`config.mk`:
```
export PLATFORM = ihp-sg13g2
export DESIGN_NAME = shiftreg_serializer
export DESIGN_NICKNAME = d
export VERILOG_FILES = /design/src/rtl/shiftreg_pkg.sv /design/src/rtl/shiftreg_serializer.sv
export SDC_FILE = /design/constraint.sdc
export NUM_CORES = 1
export LEC_CHECK = 0
export BUFFER_PORTS_ARGS = -buffer_cell sg13g2_buf_2
export CAP_MARGIN = 30
export CORE_AREA = 18 18 81 84
export DETAILED_ROUTE_END_ITERATION = 10
export DIE_AREA = 0 0 99 102
export SLEW_MARGIN = 20
export SYNTH_ARGS = -nofsm -noshare
export SYNTH_HDL_FRONTEND = slang
export SYNTH_SLANG_ARGS = --single-unit
```
`constraint.sdc`:
```
create_clock -name clk_i -period 1.2 [get_ports clk_i]
set_input_delay 0.12 -clock clk_i [delete_from_list [all_inputs] [get_ports clk_i]]
set_output_delay 0.12 -clock clk_i [all_outputs]
set_load 0.005 [all_outputs]
```
`src/rtl/shiftreg_pkg.sv`:
```
// Shared widths, types and helpers for the shift-register serializer.
package shiftreg_pkg;

    localparam int unsigned OutputWidth = 13;
    localparam int unsigned Stage1Width = 5;
    localparam int unsigned ChunkWidth  = Stage1Width;
    localparam int unsigned NumChunks   = (OutputWidth + ChunkWidth - 1) / ChunkWidth;
    localparam int unsigned CounterWidth = (NumChunks > 1) ? $clog2(NumChunks) : 1;

    typedef logic [ChunkWidth-1:0]   chunk_type;
    typedef logic [CounterWidth-1:0] counter_type;

    typedef enum logic {
        IDLE  = 1'b0,
        SHIFT = 1'b1
    } state_e;

    // Integer ceiling division used for chunk-count derivation.
    function automatic int unsigned ceil_div(input int unsigned num, input int unsigned den);
        return (num + den - 1) / den;
    endfunction

endpackage

```
`src/rtl/shiftreg_serializer.sv`:
```
// Parallel-to-serial converter: emits a word as LSB-first chunks with
// ready/valid handshakes on both sides and a last-chunk marker.
module shiftreg_serializer #(
    parameter int unsigned InputWidth = shiftreg_pkg::OutputWidth,
    parameter int unsigned ChunkWidth = shiftreg_pkg::Stage1Width
) (
    input  logic                  clk_i,
    input  logic                  rst_i,
    input  logic                  clear_i,
    input  logic [InputWidth-1:0] data_i,
    input  logic                  valid_i,
    output logic                  ready_o,
    output logic [ChunkWidth-1:0] data_o,
    output logic                  valid_o,
    input  logic                  ready_i,
    output logic                  last_o
);
    import shiftreg_pkg::*;

    localparam int unsigned NChunks    = ceil_div(InputWidth, ChunkWidth);
    localparam int unsigned ShiftWidth = NChunks * ChunkWidth;
    localparam int unsigned CntWidth   = (NChunks > 1) ? $clog2(NChunks) : 1;

    state_e                state_q, state_d;
    logic [CntWidth-1:0]   cnt_q, cnt_d;
    logic [ShiftWidth-1:0] shift_q, shift_d;

    logic is_last;
    logic out_hs;
    logic accept;

    assign is_last = (cnt_q == CntWidth'(NChunks - 1));

    assign valid_o = (state_q == SHIFT);
    assign last_o  = valid_o && is_last;
    assign data_o  = shift_q[ChunkWidth-1:0];
    assign out_hs  = valid_o && ready_i;

    // Reset is folded in so ready_o reads low while the block is held in reset.
    assign ready_o = !rst_i && !clear_i && ((state_q == IDLE) || (out_hs && is_last));
    assign accept  = valid_i && ready_o;

    always_ff @(posedge clk_i or posedge rst_i) begin
        if (rst_i) begin
            state_q <= IDLE;
            cnt_q   <= '0;
            shift_q <= '0;
        end else begin
            state_q <= state_d;
            cnt_q   <= cnt_d;
            shift_q <= shift_d;
        end
    end

    always_comb begin
        state_d = state_q;
        cnt_d   = cnt_q;
        shift_d = shift_q;

        if (clear_i) begin
            state_d = IDLE;
            cnt_d   = '0;
            shift_d = '0;
        end else begin
            if (out_hs) begin
                shift_d = shift_q >> ChunkWidth;
                if (is_last) begin
                    state_d = IDLE;
                    cnt_d   = '0;
                end else begin
                    cnt_d = cnt_q + CntWidth'(1);
                end
            end
            // A new word may land on the same edge as the final-chunk handshake.
            if (accept) begin
                state_d = SHIFT;
                cnt_d   = '0;
                shift_d = ShiftWidth'(data_i);
            end
        end
    end

endmodule

```
======== Word level (Yosys, flattened, before mapping) ========
Index checks and enable logic that the tools add are counted.
word-level totals
  flip-flop bits (word level) ............. 18
  output and inout bits ................... 8
  bits of input ports ..................... 18
  logic and storage cells ................. 29
cells by class
  equality and inequality tests ........... 1
  bitwise gates (word level) .............. 1
  reduce and logical (&&, ||, !) cells .... 12
  add/subtract/negate cells ............... 1
  multiplexer cells ....................... 11
operators with widths
  kind                                                           number
  15-bit 2-to-1 mux                                              3
  2-bit 2-to-1 mux                                               4
  1-bit logical AND                                              6
  3-bit nonzero test                                             2
  1-bit 2-to-1 mux                                               4
  2-bit by 1-bit adder with 2-bit output, second input constant  1
  2-bit == test, second input constant                           1
  1-bit zero test                                                2
  2-bit AND reduction                                            1
  1-bit logical OR                                               1
  1-bit NOT                                                      1

======== Logic depth before layout (Yosys ltp) ========
Gate-level depths: netlist (run 1).
  word-level depth ........................ 7
  depth in mapped cells ................... 5
  gate-level depth less buffers ........... 4

======== Worst setup path before layout (run 1) ========
OpenSTA, ideal clock, no wires.
  path kind ............................... input to register
  start ................................... input rst_i
  end ..................................... register shift_q[0]
  setup slack ............................. 0.223 ns
  setup time .............................. 0.126 ns
  required time ........................... 1.074 ns
  data arrival time ....................... 0.850 ns
  stages on the path ...................... 5
  buffers on the path ..................... 1
  cell sequence ........................... inv_1 > nand2_1 > or3_2 > buf_8 > o21ai_1
on the way
  word-level cells in the longest chain between the ends .. 6
  elaborated cells on any way between the ends .. 7
  those cells by class .................... mux (2); reduce/logical (5)
ends and longest elaborated chain
  element                               RTL line                   source
  start, declared                       shiftreg_serializer.sv:8   input logic rst_i,
  1-bit zero test (no source line) (*)  -
  1-bit logical AND (*) (2 in series)   shiftreg_serializer.sv:40  assign ready_o = !rst_i && !clear_i && ((state_q == IDLE) || (out_hs && is_last));
  1-bit logical AND (*)                 shiftreg_serializer.sv:41  assign accept = valid_i && ready_o;
  15-bit 2-to-1 mux                     shiftreg_serializer.sv:75  if (accept) begin
  15-bit 2-to-1 mux                     shiftreg_serializer.sv:60  if (clear_i) begin
  end signal, assigned                  shiftreg_serializer.sv:51  shift_q <= shift_d;
  end, declared                         shiftreg_serializer.sv:26  logic [ShiftWidth-1:0] shift_q, shift_d;
Mark *: on every way between the ends. The rest lies on a longest branch, timed or not.
A chain may end at the register's enable or synchronous reset.

======== Worst setup path in the final report (run 1) ========
  start ................................... register cnt_q[1]
  end ..................................... register shift_q[9]
on the way
  word-level cells in the longest chain between the ends .. 7
  elaborated cells on any way between the ends .. 8
  those cells by class .................... eq/ne (1); mux (2); reduce/logical (5)
ends and longest elaborated chain
  element                 RTL line                   source
  start, declared         shiftreg_serializer.sv:25  logic [CntWidth-1:0] cnt_q, cnt_d;
  start signal, assigned  shiftreg_serializer.sv:50  cnt_q <= cnt_d;
  2-bit == test (*)       shiftreg_serializer.sv:32  assign is_last = (cnt_q == CntWidth'(NChunks - 1));
  1-bit logical AND (*)   shiftreg_serializer.sv:40
  1-bit logical OR (*)    shiftreg_serializer.sv:40
  1-bit logical AND (*)   shiftreg_serializer.sv:40
  1-bit logical AND (*)   shiftreg_serializer.sv:41
  15-bit 2-to-1 mux       shiftreg_serializer.sv:75
  15-bit 2-to-1 mux       shiftreg_serializer.sv:60
Marked as above.

==> results.toml, run 1 <==
[setup_path]
cp.arrival_ns = 1.13
required_ns = 1.25
cp-end-kind = "flip-flop"
cp_max_fo = 8
crit_type = "reg -> reg"
startpoint_type = "flip-flop"

[route]
drc = 0
vias_per_cell = 5.25
ant_nets = 0
dr.pass1.iters = 3
drt_iter0_drc = 34
totalWireLength_mm = 2.77
wl_per_cell_um = 21.3
vias = 682

[power]
netSwitchingFraction = 0.167
irDropWorstVdd_v = 0.00580
p_per_area_nw_per_um2 = 596
combPwrFrac = 0.085
p_int_w = 0.000871
clkPwrFrac = 0.191
power_leakage_nw = 143
p_sw_w = 0.000174
seqPwrFrac = 0.724

[cts]
numCtsBuffers = 5
hold_buffers = 0
clk_latency_ns = 0.18
cts-root-buf = "buf_2"
cts_tree = "built"
clock_sinks = 16
clkTransAtPathRegs_ns = 0.05
cts_setup_buffers = 0
h-tree-depth = 2
cts_buffer_depth = 2
cts_resized = 0

[grt]
metal3_usage = 0.0635
track_usage = 0.0416
globalRouteOverflowTotal = 0
metal4_usage = 0
antenna_found_initial = 0
grt_max_degree = 9
metal2_usage = 0.107
grt_pass1_vias = 766
grt_pass1_wl_mm = 4.50
grt-busiest-layer = "Metal2"

[sta]
finalSetupViolCount = 0
drv_fanout = 0
tightestPinTransition_ns = 0.224
tns_ns = 0
finalCritPeriodShare = 0.901
min_period_ns = 1.08
slew_headroom = 0.911
worst_clock_skew_ns = 0.00732
maxSlewViolCount = 0
clock.fmax_mhz = 925
final-hold-violation-count = 0
rsz0062_at_grt = "false"

[job]
drv_cap = 0

[layout]
seqCellArea_um2 = 784
layout.cells.non_filler = 130
nets = 150
fillers = 272
syn_to_final_growth_pct = 16.7
multi_input_area_um2 = 537
n_antenna_cell = 0
drive_above_1_share = 0.269
fin_area_um2 = 1750

[synthesis]
ys_seq_area_frac = 0.522
avgSynthCellArea_um2 = 14.9
yosys.area.top_type_share = 0.522
ys_warn_count = 1
yosysTopAreaCell = "dfrbpq_1"
synth.area.top_cells = "dfrbpq_1 (52%), o21ai_1 (7.9%), inv_1 (7.6%)"
ys_ff_latch = 16
syn-instance-count = 101
syn_area_um2 = 1500
ys_types = 16
syn_nets = 119

[die]
die_area_um2 = 10100
die_width_um = 99
dieHeight_um = 102
nWellTaps = 0
start_util = 0.375
io_pins = 26
rows = 17
coreArea_um2 = 4010

[placement]
placed_cells = 125
placed_area_um2 = 1710
dp_hpwl_mm = 2.22
gp_congestion = 0.474
portBuffers = 25

[hold_path]
holdCritPathClass = "in -> reg"

[status]
status = "completed"
## metrics by stage
step / util / worst slack [ns] / total power (W) / hold slack, ns
2_1_floorplan: - / 0.223 / 0.000816 / 0.230
4_1_cts: 0.437 / 0.109 / 0.00105 / 0.0979
3_5_place_dp: 0.426 / 0.133 / 0.000858 / 0.279
6_report: 0.437 / 0.118 / 0.00104 / 0.106
3_3_place_gp: 0.426 / 0.196 / 0.000856 / 0.273
5_1_grt: 0.437 / 0.00538 / 0.00109 / 0.0875
## Yosys cell counts (all sizes together)
| library cell | number |
|---|---|
| inv | 21 |
| dfrbpq | 16 |
| o21ai | 13 |
| nor3 | 11 |
| a22oi | 8 |
| nand2 | 8 |
| buf | 7 |
| a21oi | 6 |
| nor2b | 5 |
| and2 | 2 |
| nor2 | 2 |
| a21o | 1 |
| or3 | 1 |
## per-layer routing
layer / vias up / wire length [um]
Metal1: 399 / -
Metal2: 277 / 1560
Metal3: 6 / 1180
Metal4: 0 / 27
Metal5: - / 0
## worst max-delay path, stage by stage (launching register included)
cell      delay (ns)
dfrbpq_1        0.22
nor2b_2         0.16
a21oi_2         0.10
or3_2           0.24
buf_2           0.14
o21ai_1         0.10
## area by class of cell
cell class | count | area share
multi-input cells | 57 | 0.306
repair buffers | 31 | 0.155
inverters | 21 | 0.0652
flip-flops and latches | 16 | 0.447
clock buffers | 5 | 0.0259
## path summary, 6_finish.rpt
| path | from | end | slack [ns] | cells after the start |
|---|---|---|---|---|
| max | cnt_q[1]$_DFFE_PP0P_ | shift_q[9]$_DFFE_PP0P_ | 0.12 | 5 |
| min | clear_i | valid_o$_DFFE_PP0P_ | 0.11 | 2 |
| min reg2reg | shift_q[12]$_DFFE_PP0P_ | shift_q[12]$_DFFE_PP0P_ | 0.29 | 2 |
| max reg2reg | cnt_q[1]$_DFFE_PP0P_ | shift_q[9]$_DFFE_PP0P_ | 0.12 | 5 |
| min in group asynchronous | rst_i | valid_o$_DFFE_PP0P_ | 0.17 | 2 |
| max in group asynchronous | rst_i | shift_q[3]$_DFFE_PP0P_ | 0.48 | 4 |
## power by group through the flow
| stage | Combinational [W] | Sequential (W) | Clock, W |
|---|---|---|---|
| global placement | 0.0000890 | 0.000767 | 0 |
| CTS | 0.0000904 | 0.000757 | 0.000207 |
| floorplan | 0.0000512 | 0.000765 | 0 |
| global route | 0.000101 | 0.000758 | 0.000229 |
| detailed placement | 0.0000901 | 0.000768 | 0 |
| finish | 0.0000884 | 0.000757 | 0.000200 |
## placed cells by master (no fill, tap or decap), types with 4 or more instances in the layout
cell type	netlist	layout
buf_2	0	31
inv_1	21	21
dfrbpq_1	16	16
o21ai_1	13	13
nor3_1	11	11
nand2_1	8	8
a22oi_1	8	8
buf_1	6	5
nor2b_1	4	4
a21oi_1	4	4
## flip-flops by register name, indices dropped and copies added, names as in the netlist
register  count
valid_o       1
shift_q      13
cnt_q         2
## cells by family (layout without fill, tap and decap cells)
group                  after synthesis  after routing  synth area share
buffers and inverters               28             57             0.121
AOI/OAI and AO/OA                   28             28             0.188
and+or+nand+nor                     29             29             0.169
DFF                                 16             16             0.522
Power figures use the tool's default switching activity.
==> run 2, diff against run 1 <==
==> constraint.sdc (replaced) <==
create_clock -name clk_i -period 1.2 [get_ports clk_i]
set_input_delay 0.06 -clock clk_i [delete_from_list [all_inputs] [get_ports clk_i]]
set_output_delay 0.06 -clock clk_i [all_outputs]
set_load 0.005 [all_outputs]
==> results.toml, run 2 (synthesis results as in run 1) <==
[route]
wl_metal4_um = 32
dr.pass1.iters = 4
drt_iter0_drc = 63
wl_metal2_mm = 1.57
totalWireLength_mm = 2.74
drc = 0
wl_per_cell_um = 21.1
vias_per_cell = 5.37
ant_nets = 0
vias = 698
dr_wl_metal3_mm = 1.14

[grt]
grt_pass1_wl_mm = 4.36
track_usage = 0.0412
grt_max_degree = 9
antenna_found_initial = 0
globalRouteOverflowTotal = 0
grt_pass1_vias = 754

[layout]
layout_commonest_cell = "buf_2"
fillers = 272
n_antenna_cell = 0
seqCellArea_um2 = 784
multi_input_area_um2 = 537
syn_to_final_growth_pct = 16.7
max_flop_register = "shift_q"
drive_above_1_share = 0.269
mostFrequentLayoutCells = "buf_2 (31), inv_1 (21), dfrbpq_1 (16), o21ai_1 (13), nor3_1 (11)"
nets = 150
largest_reg_flops = 13

[placement]
portBuffers = 25
dp_slack_ns = 0.144
dp_hpwl_mm = 2.18
gp_congestion = 0.479

[cts]
cts-root-buf = "buf_2"
hold_buffers = 0
h-tree-depth = 2
cts_resized = 0
numCtsBuffers = 5
clkTransAtPathRegs_ns = 0.05
clock_sinks = 16
cts_tree = "built"
cts_setup_buffers = 0
cts_buffer_depth = 2
clk_latency_ns = 0.18

[sta]
min_period_ns = 1.07
final-hold-violation-count = 0
tightestPinTransition_ns = 0.227
finalSetupViolCount = 0
clock.fmax_mhz = 931
timing.hold.ws_ns = 0.0461
fin_ws_ns = 0.126
finalCritPeriodShare = 0.895
worst_clock_skew_ns = 0.00799
tns_ns = 0
drv_fanout = 0
rsz0062_at_grt = "false"
slew_headroom = 0.910
maxSlewViolCount = 0

[die]
die_area_um2 = 10100
die_width_um = 99
io_pins = 26
rows = 17
dieHeight_um = 102
coreArea_um2 = 4010
nWellTaps = 0
start_util = 0.375

[power]
netSwitchingFraction = 0.166
power_leakage_nw = 144
p_per_area_nw_per_um2 = 596
p_sw_w = 0.000173
clkPwrFrac = 0.189
combPwrFrac = 0.085
p_int_w = 0.000871
irDropWorstVdd_v = 0.00261
seqPwrFrac = 0.725

[hold_path]
whs_path_depth = 3
holdCritPathClass = "in -> reg"

[setup_path]
startpoint_type = "flip-flop"
cp-end-kind = "flip-flop"
crit_chain = "nor2b_2, a21oi_2, or3_2, buf_2, o21ai_1"
cp.arrival_ns = 1.13
rrSetupSlack_ns = 0.13
crit_type = "reg -> reg"
slowest_stage = "or3_2"
r2r_cells = 5
cp_max_fo = 7
required_ns = 1.26
slowest_delay_ns = 0.24

[status]
status = "completed"

[job]
drv_cap = 0
-- run 2: cell counts in the layout (fill, tap and decap cells not counted) --
No cell type changed its count.
-- run 2: final timing paths --
check	end	from
max	shift_q[9]$_DFFE_PP0P_	cnt_q[1]$_DFFE_PP0P_
min	shift_q[4]$_DFFE_PP0P_	data_i[4]
max reg2reg	shift_q[9]$_DFFE_PP0P_	cnt_q[1]$_DFFE_PP0P_
min reg2reg	shift_q[12]$_DFFE_PP0P_	shift_q[12]$_DFFE_PP0P_
max in group asynchronous	shift_q[12]$_DFFE_PP0P_	rst_i
min in group asynchronous	valid_o$_DFFE_PP0P_	rst_i
-- run 2: routing by layer --
metal   track usage  up-vias  part of all wire
Metal1            -      399                 -
Metal2        0.105      295              0.57
Metal3       0.0639        4              0.42
Metal4            0        0             0.012
Metal5            0        -                 0
-- run 2: per-stage QoR --
| step | total power (W) | cells | cell area [um^2] | utilization |
|---|---|---|---|---|
| floorplan | 0.000816 | 101 | 1500 | - |
| global placement | 0.000856 | 125 | 1710 | 0.426 |
| detailed placement | 0.000858 | 125 | 1710 | 0.426 |
| CTS | 0.00105 | 130 | 1750 | 0.437 |
| global route | 0.00109 | 130 | 1750 | 0.437 |
| finish | 0.00104 | 130 | 1750 | 0.437 |
-- run 2: worst max-delay path, delay by kind of cell, from the launching register on --
kind                   cells  cell delay (ns)
and+or+nand+nor            2             0.40
AOI/OAI and AO/OA          2             0.19
buffers and inverters      1             0.14
DFF                        1             0.21
-- run 2: power by group through the flow --
stage               Clock (W)  Sequential (W)  Combinational (W)
detailed placement          0        0.000768          0.0000903
global route         0.000231        0.000757           0.000101
floorplan                   0        0.000765          0.0000512
CTS                  0.000204        0.000757          0.0000906
finish               0.000198        0.000757          0.0000891
global placement            0        0.000767          0.0000889
-- run 2: final cells by class --
class / count / area share
inverter: 21 / 0.0652
clock buffer: 5 / 0.0259
timing repair buffer: 31 / 0.155
multi-input combinational: 57 / 0.306
sequential: 16 / 0.447
==> run 3, diff against run 2 <==
- SETUP_SLACK_MARGIN: default -> 0.5
==> results.toml, run 3 (synthesis results as in run 1) <==
[cts]
clkTransAtPathRegs_ns = 0.05
cts_tree = "built"
cts_buffer_depth = 2
h-tree-depth = 2
numCtsBuffers = 5
cts-root-buf = "buf_2"
hold_buffers = 0
clock_sinks = 16
clk_latency_ns = 0.19

[setup_path]
cp-end-kind = "flip-flop"
reg2reg_to = "shift_q[4]$_DFFE_PP0P_"
path_buf_inv = 1
startpoint_type = "flip-flop"
r2r_cells = 5
worstReg2RegStart = "cnt_q[1]$_DFFE_PP0P_"
required_ns = 1.26
crit_chain = "nor2b_2, a21oi_2, or3_2, buf_4, o21ai_1"
worstSetupStartpoint = "cnt_q[1]$_DFFE_PP0P_"
cp.arrival_ns = 0.95
slowest_stage = "dfrbpq_2"
slowest_delay_ns = 0.19
cp_max_fo = 6
rrSetupSlack_ns = 0.31
crit_family = "simple AND/OR/NAND/NOR gates"
crit_type = "reg -> reg"

[layout]
max_flop_register = "shift_q"
syn_to_final_growth_pct = 25.1
nets = 158
n_antenna_cell = 0
layout_commonest_cell = "buf_2"
drive_above_1_share = 0.319
mostFrequentLayoutCells = "buf_2 (31), inv_1 (19), buf_1 (14), o21ai_1 (13), dfrbpq_1 (13)"
largest_reg_flops = 13
layout.cells.non_filler = 141
fin_area_um2 = 1880

[placement]
gp_congestion = 0.493
portBuffers = 25
placed_area_um2 = 1710
placed_cells = 125
dp_hpwl_mm = 2.33

[grt]
grt_max_degree = 9
track_usage = 0.0464
antenna_found_initial = 0
grt_pass1_wl_mm = 4.87
globalRouteOverflowTotal = 0
grt_pass1_vias = 788

[route]
highest_layer = "Metal4"
vias = 745
wl_metal4_um = 83
drc = 0
dr_wl_metal3_mm = 1.12
dr.pass1.iters = 5
wl_per_cell_um = 21.3
drt_iter0_drc = 66
vias_per_cell = 5.28
ant_nets = 0
wl_metal2_mm = 1.80
totalWireLength_mm = 3.00

[die]
die_area_um2 = 10100
rows = 17
io_pins = 26
coreArea_um2 = 4010
die_width_um = 99
dieHeight_um = 102
nWellTaps = 0
start_util = 0.375

[sta]
finalCritPeriodShare = 0.743
min_period_ns = 0.892
tns_ns = 0
tightestPinTransition_ns = 0.251
maxSlewViolCount = 0
final-hold-violation-count = 0
finalSetupViolCount = 0
worst_clock_skew_ns = 0.00598
timing.hold.ws_ns = 0.0409
rsz0062_at_grt = "true"
drv_fanout = 0
clock.fmax_mhz = 1120
slew_headroom = 0.900

[status]
status = "completed"

[hold_path]
whs_endpoint = "shift_q[10]$_DFFE_PP0P_"
holdCritStartpoint = "data_i[10]"
whs_path_depth = 3
holdCritPathClass = "in -> reg"

[power]
power_leakage_nw = 138
irDropWorstVdd_v = 0.00431
p_per_area_nw_per_um2 = 583

[job]
drv_cap = 0
[run 3: stage by stage]
stage	util	power (W)	setup WS (ns)
6_report	0.469	0.00110	0.308
5_1_grt	0.469	0.00114	0.245
3_3_place_gp	0.428	0.000857	0.205
4_1_cts	0.463	0.00110	0.308
3_5_place_dp	0.428	0.000860	0.153
2_1_floorplan	-	0.000817	0.311
[run 3: area by class of cell]
cell class,count,area [um^2]
Clock buffer,8,67.1
Fill cell,265,2130
Inverter,21,118
Multi-Input combinational cell,57,552
Sequential cell,16,789
Timing Repair Buffer,39,354
[run 3: metal layers]
layer | vias to the layer above | global-route usage
Metal4 | 0 | 0
Metal5 | - | 0
Metal2 | 309 | 0.129
Metal3 | 18 | 0.0632
Metal1 | 418 | -
[run 3: worst max-delay path by stage]
stage | cells past startpoint | end | slack [ns]
floorplan | 5 | shift_q[0]$_DFFE_PP0P_ | 0.31
global placement | 5 | shift_q[6]$_DFFE_PP0P_ | 0.20
detailed placement | 5 | shift_q[1]$_DFFE_PP0P_ | 0.15
CTS | 5 | shift_q[2]$_DFFE_PP0P_ | 0.31
global route | 5 | shift_q[4]$_DFFE_PP0P_ | 0.25
finish | 5 | shift_q[4]$_DFFE_PP0P_ | 0.31
[run 3: repair_timing]
item                       4_1_cts  5_1_grt
resized for setup                6        3
setup buffers                    7        1
setup endpoints to repair       18       18
gates cloned                     0        0
pin swaps                        5        1
[run 3: power by group]
group	internal [W]	switching (W)	total, W
combinational	0.0000471	0.0000541	0.000101
sequential	0.000749	0.00000851	0.000758
clock	0.000110	0.000127	0.000237
total	0.000907	0.000189	0.00110
[run 3: worst min-delay path, cell delays in order]
cell	delay [ns]
buf_2	0.06
inv_1	0.03
o21ai_1	0.05
